## config.mk

```make
export PLATFORM = asap7
export DESIGN_NAME = pipe_hazard_ctrl
export DESIGN_NICKNAME = d
export VERILOG_FILES = /design/src/rtl/pipe_hazard_ctrl.sv
export SDC_FILE = /design/constraint.sdc
export NUM_CORES = 1
export LEC_CHECK = 0
export BUFFER_PORTS_ARGS = -buffer_cell BUFx2_ASAP7_75t_R
export CELL_PAD_IN_SITES_DETAIL_PLACEMENT = 0
export CELL_PAD_IN_SITES_GLOBAL_PLACEMENT = 1
export CORE_ASPECT_RATIO = 0.7
export CORE_UTILIZATION = 41
export CORNER = BC
export DETAILED_ROUTE_END_ITERATION = 12
export GPL_TIMING_DRIVEN = 0
export PLACE_DENSITY = 0.82
export SYNTH_ARGS = -nofsm -noshare
export SYNTH_HDL_FRONTEND = slang
export SYNTH_SLANG_ARGS = --single-unit
```

## constraint.sdc

```tcl
# times in ps, capacitances in fF
create_clock -name clk -period 300 [get_ports clk]
set_input_delay 90 -clock clk [delete_from_list [all_inputs] [get_ports clk]]
set_output_delay 90 -clock clk [all_outputs]
set_load 0.5 [all_outputs]
```

## src/rtl/pipe_hazard_ctrl.sv

```systemverilog
// Purpose : hazard control for a 5-stage pipeline (load-use, MDU occupancy, ID redirect flush).
// Latency : pipeline controls are combinational in the same cycle; MDU status and stall count are registered (1 cycle).
// Backpr. : a stall freezes PC and IF/ID and bubbles ID/EX; a stall outranks an ID redirect.
//
// Ports
//   clk, rst         : single clock, synchronous active-high reset
//   id_rs, id_rt     : source register fields of the instruction in ID
//   id_uses_rt       : the ID instruction actually reads rt
//   ex_memread/ex_rd : the EX instruction is a load, and its destination register
//   id_redirect      : branch taken / jump resolved in ID this cycle
//   id_mdu_use       : the ID instruction needs the multiply/divide unit or HI/LO
//   mdu_start        : a mult/div issues from ID to EX this cycle
//   pc_wr, ifid_wr   : PC and IF/ID write enables
//   ifid_flush       : load a NOP into IF/ID (only takes effect with ifid_wr)
//   idex_bubble      : insert a bubble into ID/EX
//   mdu_busy         : the MDU is occupied
//   mdu_err          : sticky, a mult/div was started while the MDU was busy
//   stall_cnt        : saturating count of stall cycles

module pipe_hazard_ctrl #(
    parameter int MDU_CYCLES = 32
) (
    input  logic        clk,
    input  logic        rst,
    input  logic [4:0]  id_rs,
    input  logic [4:0]  id_rt,
    input  logic        id_uses_rt,
    input  logic        ex_memread,
    input  logic [4:0]  ex_rd,
    input  logic        id_redirect,
    input  logic        id_mdu_use,
    input  logic        mdu_start,
    output logic        pc_wr,
    output logic        ifid_wr,
    output logic        ifid_flush,
    output logic        idex_bubble,
    output logic        mdu_busy,
    output logic        mdu_err,
    output logic [15:0] stall_cnt
);

    // Counter reload value. The start cycle itself is not a busy cycle, so
    // the unit stays busy for MDU_CYCLES-1 cycles after it.
    localparam logic [5:0] CNT_INIT = 6'(MDU_CYCLES - 1);

    typedef enum logic {
        S_IDLE = 1'b0,
        S_BUSY = 1'b1
    } mdu_state_e;

    mdu_state_e  state_q, state_d;
    logic [5:0]  cnt_q, cnt_d;
    logic        err_q, err_d;
    logic [15:0] stall_cnt_q, stall_cnt_d;

    logic lu_haz;
    logic mdu_haz;
    logic stall;
    logic rs_match;
    logic rt_match;

    // ------------------------------------------------------------------
    // Hazard detection
    // ------------------------------------------------------------------
    // A load into $zero never creates a dependency: $zero always reads 0.
    always_comb begin
        rs_match = (ex_rd == id_rs);
        rt_match = id_uses_rt && (ex_rd == id_rt);
        lu_haz   = ex_memread && (ex_rd != 5'd0) && (rs_match || rt_match);
        mdu_haz  = id_mdu_use && (state_q == S_BUSY);
        // Both hazards together still make exactly one stall cycle.
        stall    = (lu_haz || mdu_haz) && !rst;
    end

    // ------------------------------------------------------------------
    // Pipeline register controls
    // ------------------------------------------------------------------
    // Priority: reset, then stall, then redirect. A redirect during a stall
    // is dropped because the branch operands in ID are not yet valid; the
    // branch re-evaluates once the stall clears.
    always_comb begin
        pc_wr       = 1'b0;
        ifid_wr     = 1'b0;
        ifid_flush  = 1'b0;
        idex_bubble = 1'b0;
        if (rst) begin
            pc_wr       = 1'b0;
            ifid_wr     = 1'b0;
            ifid_flush  = 1'b0;
            idex_bubble = 1'b0;
        end else if (stall) begin
            pc_wr       = 1'b0;
            ifid_wr     = 1'b0;
            ifid_flush  = 1'b0;
            idex_bubble = 1'b1;
        end else begin
            pc_wr       = 1'b1;
            ifid_wr     = 1'b1;
            ifid_flush  = id_redirect;
            idex_bubble = 1'b0;
        end
    end

    // ------------------------------------------------------------------
    // MDU occupancy FSM: state register
    // ------------------------------------------------------------------
    always_ff @(posedge clk) begin
        if (rst) begin
            state_q <= S_IDLE;
            cnt_q   <= 6'd0;
        end else begin
            state_q <= state_d;
            cnt_q   <= cnt_d;
        end
    end

    // ------------------------------------------------------------------
    // MDU occupancy FSM: next state
    // ------------------------------------------------------------------
    // A start that coincides with a stall is not really issuing (ID is
    // frozen), so it must not occupy the unit. A start while busy leaves
    // the countdown alone; it is only flagged.
    always_comb begin
        state_d = state_q;
        cnt_d   = cnt_q;
        case (state_q)
            S_IDLE: begin
                if (mdu_start && !stall) begin
                    state_d = S_BUSY;
                    cnt_d   = CNT_INIT;
                end
            end
            S_BUSY: begin
                cnt_d = cnt_q - 6'd1;
                if (cnt_q == 6'd1) begin
                    state_d = S_IDLE;
                end
            end
            default: begin
                state_d = S_IDLE;
                cnt_d   = 6'd0;
            end
        endcase
    end

    // ------------------------------------------------------------------
    // MDU occupancy FSM: outputs
    // ------------------------------------------------------------------
    always_comb begin
        mdu_busy = (state_q == S_BUSY);
    end

    // ------------------------------------------------------------------
    // Sticky error flag and stall counter
    // ------------------------------------------------------------------
    always_comb begin
        err_d = err_q || (mdu_start && (state_q == S_BUSY));
        // Saturate rather than wrap so a long stall never reads as a short one.
        if (stall && (stall_cnt_q != 16'hFFFF)) begin
            stall_cnt_d = stall_cnt_q + 16'd1;
        end else begin
            stall_cnt_d = stall_cnt_q;
        end
    end

    always_ff @(posedge clk) begin
        if (rst) begin
            err_q       <= 1'b0;
            stall_cnt_q <= 16'd0;
        end else begin
            err_q       <= err_d;
            stall_cnt_q <= stall_cnt_d;
        end
    end

    assign mdu_err   = err_q;
    assign stall_cnt = stall_cnt_q;

endmodule

```

==> results of run 1 <==
placed cells by master (no fill, tap or decap), types with 2 or more instances in the layout:
cell / n
AND2x2: 6
AND3x1: 10
AND3x2: 8
AND4x1: 5
AO21x1: 18
AOI211x1: 2
AOI21x1: 6
AOI221x1: 3
BUFx12f: 2
BUFx2: 40
BUFx3: 9
BUFx4f: 2
BUFx6f: 3
DFFHQNx1: 24
INVx1: 22
NAND2x1: 11
NAND3x1: 2
NOR2x1: 9
NOR3x1: 2
OA21x2: 2
OAI21x1: 2
OR2x2: 2
OR3x1: 6
XNOR2x2: 12
cell type report:
class	count	area, sq um	share of cell area (%)
inverter	23	1.02	3.79
timing repair buffer	45	3.95	14.7
multi-input combinational	114	12.7	47.1
sequential	24	7.00	26.0
clock buffer	3	0.219	0.811
buffer	8	0.729	2.70
tap	44	1.28	4.76
clock inverter	1	0.0729	0.270
metrics by stage:
stage               hold WS (ps)  instance area [sq um]
detailed placement          39.1                   25.8
global placement            39.0                   25.8
finish                      39.9                   27.0
CTS                         40.4                   26.9
floorplan                   37.4                   21.4
global route                41.6                   27.0
worst paths after layout:
check	start	end	slack [ps]
max	ex_rd[1]	pc_wr	-9
min	stall_cnt[5]	stall_cnt[5]	40
max reg2reg	stall_cnt[0]	stall_cnt[4]	82
min reg2reg	stall_cnt[5]	stall_cnt[5]	40
critical path, delay by kind of cell:
| family | cells | cell delay (ps) |
|---|---|---|
| AO/OA/AOI/OAI | 2 | 30 |
| XOR/XNOR | 1 | 20 |
| buffers and inverters | 3 | 33 |
| AND/OR/NAND/NOR | 2 | 45 |
what timing repair did:
action | in CTS | in global routing
gates resized for setup | 23 | 0
endpoints found under the setup margin | 4 | 3
pin swaps | 10 | 1
setup buffers | 1 | 1
registers in the layout (all words and copies together) (netlist names):
signal     count
cnt_q          6
mdu_err        1
stall_cnt     16
mdu_busy       1
kinds of logic (layout without fill, tap and decap cells):
group / count (synthesis) / after routing / synth area share, %
buffers and inverters: 31 / 80 / 8.12
and+or+nand+nor: 65 / 65 / 30.0
DFF: 24 / 24 / 32.8
xor gates and xnor gates: 12 / 12 / 9.01
AOI/OAI and AO/OA: 37 / 37 / 20.1
power by group through the flow:
stage                     clock [mW]  sequential (mW)  combinational (mW)
after detailed placement           0            0.134              0.0564
after global routing          0.0604            0.130              0.0633
after floorplan                    0            0.133              0.0421
final                         0.0552            0.129              0.0609
after global placement             0            0.134              0.0561
after CTS                     0.0571            0.129              0.0611
layer usage:
| metal | vias up | routed length [um] | GRT usage [%] |
|---|---|---|---|
| M1 | 669 | - | - |
| M5 | 0 | 16 | 2.07 |
| M6 | 0 | 0 | 0 |
| M3 | 73 | 182 | 11.1 |
| M4 | 26 | 43 | 3.30 |
| M7 | - | 0 | 0 |
| M2 | 796 | 177 | 13.9 |
==> results.py, run 1 <==
metrics = {
    "finish": {
        "fillerInstances": 300,
        "utilization_pct": 52.9,
        "instances_no_fill": 262,
        "diodes": 0,
        "synthToLayoutAreaGrowth_pct": 26.2,
        "fin_nets": 241,
        "drive_gt1_share_pct": 42.2,
    },
    "placement": {
        "placedCellCount": 256,
        "dp_hpwl_um": 343,
        "io_buffers": 43,
        "gp_congestion": 0.521,
        "pre_cts_ws_ps": -20.2,
    },
    "sta": {
        "fmaxAchievable_mhz": 3230,
        "worst_slew_pin_slew_ps": 48.8,
        "finalSetupTns_ps": -9.22,
        "finalCriticalPeriod_ps": 309,
        "worst_clock_skew_ps": 3.40,
        "fin_ws_ps": -9.22,
        "slew_violations": 0,
        "hold_viol": 0,
        "rsz0062_at_grt": "yes",
        "setup_viol": 1,
        "relSlewSlack_pct": 84.8,
        "post-route-period-util_pct": 103,
    },
    "worst_setup_path": {
        "crit_fanout": 3,
        "cp-start-kind": "primary input",
        "cp_data_arrival_time_ps": 219,
        "crit_required_ps": 210,
        "cp_slowest_stage_delay_ps": 30,
        "critPathMostFrequentCell": "BUFx3",
        "r2r_cells": 7,
        "slowest_stage": "AND5x2",
        "worstSetupPathType": "in -> out",
        "cp_cell_sequence": "BUFx12f -> XNOR2x2 -> AND5x2 -> AOI21x1 -> OA21x2 -> AND2x4 -> BUFx3 -> BUFx3",
        "endpoint_kind": "output port",
    },
    "pwr": {
        "ir_drop_mv": 3.21,
        "power_density_nw_per_um2": 9100,
        "p_comb_share_pct": 24.8,
        "seq_power_share_pct": 52.7,
        "power_frac_clock_pct": 22.5,
        "power.leakage_nw": 17.1,
        "p_sw_share_pct": 28.7,
        "p_int_mw": 0.175,
        "switchingPower_mw": 0.0703,
        "total_power_mw": 0.245,
    },
    "routing": {
        "drc": 0,
        "drtIter0Drc": 56,
        "vias_per_cell": 5.97,
        "drt_pass1_iterations": 4,
        "antenna_left": 0,
        "wl_per_cell_um": 1.60,
        "via_count": 1564,
        "drt-total-wl_um": 420,
    },
    "status": {
        "violations": "negative setup slack",
        "status": "finished, violations left",
    },
    "hold_path": {
        "whs_path_depth": 1,
        "hold_path_class": "reg -> reg",
    },
    "yosys": {
        "ys_seq_elements": 24,
        "syn_area_sq_um": 21.4,
        "synth.most_common_cell": "DFFHQNx1",
        "postSynthCellCount": 169,
        "synthTopCellsByArea": "DFFHQNx1 33%, XNOR2x2 9.0%, AO21x1 7.4%",
        "synth_top_cell_by_area": "DFFHQNx1",
        "ys_warn_count": 1,
        "synth_sequential_area_ratio_pct": 32.8,
        "syn_area_per_cell_sq_um": 0.126,
        "synth_cell_types": 31,
        "yosysTopAreaCellShare_pct": 32.8,
        "synth_nets": 191,
        "synthArstFlopShare_pct": 0,
        "ys.flop_type": "DFFHQNx1",
        "synthTopCellsByCount": "24 x DFFHQNx1, 22 x INVx1, 18 x AO21x1, 12 x XNOR2x2, 11 x NAND2x1",
    },
    "clock_tree": {
        "cts.path.max_buffers": 2,
        "clk_latency_ps": 37,
        "ctsHoldBuffers": 0,
        "cts_tree": "built",
        "cts_buffers": 3,
        "cts.clk_slew.worst_paths_ps": 31,
        "htreeDepth": 1,
        "cts-root-buf": "BUFx2",
        "clock_sinks": 24,
    },
    "floorplanning": {
        "die_width_um": 10.6,
        "io-pin-count": 44,
        "initial_core_util_pct": 41.9,
        "core_area_sq_um": 51.0,
        "rows": 22,
        "design.die.area_sq_um": 85.4,
        "die_h_um": 8.04,
    },
    "global_routing": {
        "grt_pass1_vias": 1511,
        "grt_pass1_wl_um": 678,
        "grt_max_degree": 15,
        "grt_remaining_overflow": 0,
        "track_usage_pct": 6.17,
    },
    "flow_run": {
        "maxCapViolCount": 0,
    },
}
Power figures use the tool's default switching activity.
==> run 2, diff against run 1 <==
Settings changed: CORE_MARGIN set to 1, SETUP_SLACK_MARGIN set to 5.0.
==> results.py, run 2 (synthesized netlist as in run 1, its figures left out) <==
metrics = {
    "pwr": {
        "switchingPower_mw": 0.0708,
        "seq_power_share_pct": 52.4,
        "power.leakage_nw": 17.2,
        "power_frac_clock_pct": 22.5,
        "p_sw_share_pct": 28.7,
        "ir_drop_mv": 3.22,
        "p_comb_share_pct": 25.1,
        "p_int_mw": 0.176,
        "total_power_mw": 0.247,
        "power_density_nw_per_um2": 9110,
    },
    "sta": {
        "fmaxAchievable_mhz": 3230,
        "finalCriticalPeriod_ps": 309,
        "fin_ws_ps": -9.39,
        "finalSetupTns_ps": -9.53,
        "worst_clock_skew_ps": 3.80,
        "post-route-period-util_pct": 103,
        "relSlewSlack_pct": 84.5,
        "hold_viol": 0,
        "slew_violations": 0,
        "rsz0062_at_grt": "yes",
        "worst_slew_pin_slew_ps": 49.7,
        "setup_viol": 2,
    },
    "finish": {
        "synthToLayoutAreaGrowth_pct": 26.8,
        "mostFrequentLayoutCell": "BUFx2",
        "final_cell_area_sq_um": 27.1,
        "largest_reg_flops": 16,
        "drive_gt1_share_pct": 42.5,
        "diodes": 0,
        "fin_nets": 242,
        "most-common-layout-cells": "38 x BUFx2, 24 x DFFHQNx1, 22 x INVx1",
        "utilization_pct": 53.1,
    },
    "routing": {
        "vias_per_cell": 6.03,
        "drc": 0,
        "wl_per_cell_um": 1.60,
        "drt-total-wl_um": 421,
        "antenna_left": 0,
        "via_count": 1586,
        "drt_pass1_iterations": 2,
        "drtIter0Drc": 43,
    },
    "worst_setup_path": {
        "worstReg2RegEnd": "stall_cnt[4]",
        "crit_fanout": 3,
        "cp_data_arrival_time_ps": 219,
        "endpoint_kind": "output port",
        "r2r_start": "stall_cnt[0]",
        "r2r_slack_ps": 81,
        "r2r_cells": 7,
        "worstSetupPathType": "in -> out",
        "crit_required_ps": 210,
        "startpoint": "ex_rd[1]",
        "cp-start-kind": "primary input",
        "endpoint": "pc_wr",
    },
    "floorplanning": {
        "die_h_um": 8.04,
        "design.die.area_sq_um": 85.4,
        "io-pin-count": 44,
        "rows": 22,
        "initial_core_util_pct": 41.9,
        "die_width_um": 10.6,
        "core_area_sq_um": 51.0,
    },
    "clock_tree": {
        "cts_buffers": 3,
        "cts_tree": "built",
        "clk_latency_ps": 38,
        "cts-root-buf": "BUFx2",
        "htreeDepth": 1,
        "cts.clk_slew.worst_paths_ps": 31,
        "cts.path.max_buffers": 2,
        "clock_sinks": 24,
    },
    "placement": {
        "gp_congestion": 0.521,
        "dpl_cell_area_sq_um": 25.8,
        "io_buffers": 43,
        "pre_cts_ws_ps": -20.2,
        "dp_hpwl_um": 343,
    },
    "flow_run": {
        "maxCapViolCount": 0,
    },
    "global_routing": {
        "track_usage_pct": 6.19,
        "grt_pass1_vias": 1516,
        "grt_max_degree": 15,
        "grt_pass1_wl_um": 680,
        "grt_remaining_overflow": 0,
    },
    "status": {
        "violations": "negative setup slack",
        "status": "finished, violations left",
    },
    "hold_path": {
        "hold_path_class": "reg -> reg",
        "hp-start": "stall_cnt[5]",
    },
}
[run 2: worst max-delay path, stage by stage]
cell     delay (ps)
BUFx12f          10
XNOR2x2          20
AND5x2           30
AOI21x1           9
OA21x2           21
AND2x4           15
BUFx3            12
BUFx3            11
[run 2: layer usage]
metal | vias to the layer above | track usage, % | wire length (um)
M2 | 806 | 13.9 | 177
M4 | 24 | 3.30 | 43
M7 | - | 0 | 0
M1 | 671 | - | -
M3 | 85 | 11.2 | 184
M6 | 0 | 0 | 0
M5 | 0 | 2.07 | 16
[run 2: worst min-delay path by stage]
stage / end / slack, ps / cells after the start
floorplan: stall_cnt[5] / 37 / 1
global placement: stall_cnt[12] / 39 / 1
detailed placement: stall_cnt[12] / 39 / 1
CTS: stall_cnt[12] / 40 / 1
global route: stall_cnt[12] / 42 / 1
finish: stall_cnt[5] / 40 / 1
[run 2: stage by stage]
stage	hold slack [ps]	instances
after floorplan	37.4	169
after global placement	39.0	256
after detailed placement	39.1	256
after CTS	40.4	262
after global routing	41.6	263
final	39.9	263
[run 2: power groups by stage]
stage	clock network, mW	logic (mW)	registers (mW)
floorplan	0	0.0421	0.133
global placement	0	0.0561	0.134
detailed placement	0	0.0564	0.134
CTS	0.0571	0.0618	0.129
global route	0.0604	0.0643	0.130
finish	0.0556	0.0618	0.129
[run 2: cell type report]
class | instances | area (sq um)
clock inverter | 1 | 0.0729
fill | 297 | 23.9
multi-input combinational | 114 | 12.7
inverter | 23 | 1.02
sequential | 24 | 7.00
clock buffer | 3 | 0.219
buffer | 8 | 0.729
timing repair buffer | 46 | 4.07
tap | 44 | 1.28
[run 2: what timing repair did]
| action | in CTS | in global routing |
|---|---|---|
| setup endpoints to repair | 4 | 4 |
| hold buffers | 0 | 0 |
| resized for setup | 23 | 2 |
| pin swaps | 11 | 3 |
| setup buffers | 2 | 1 |
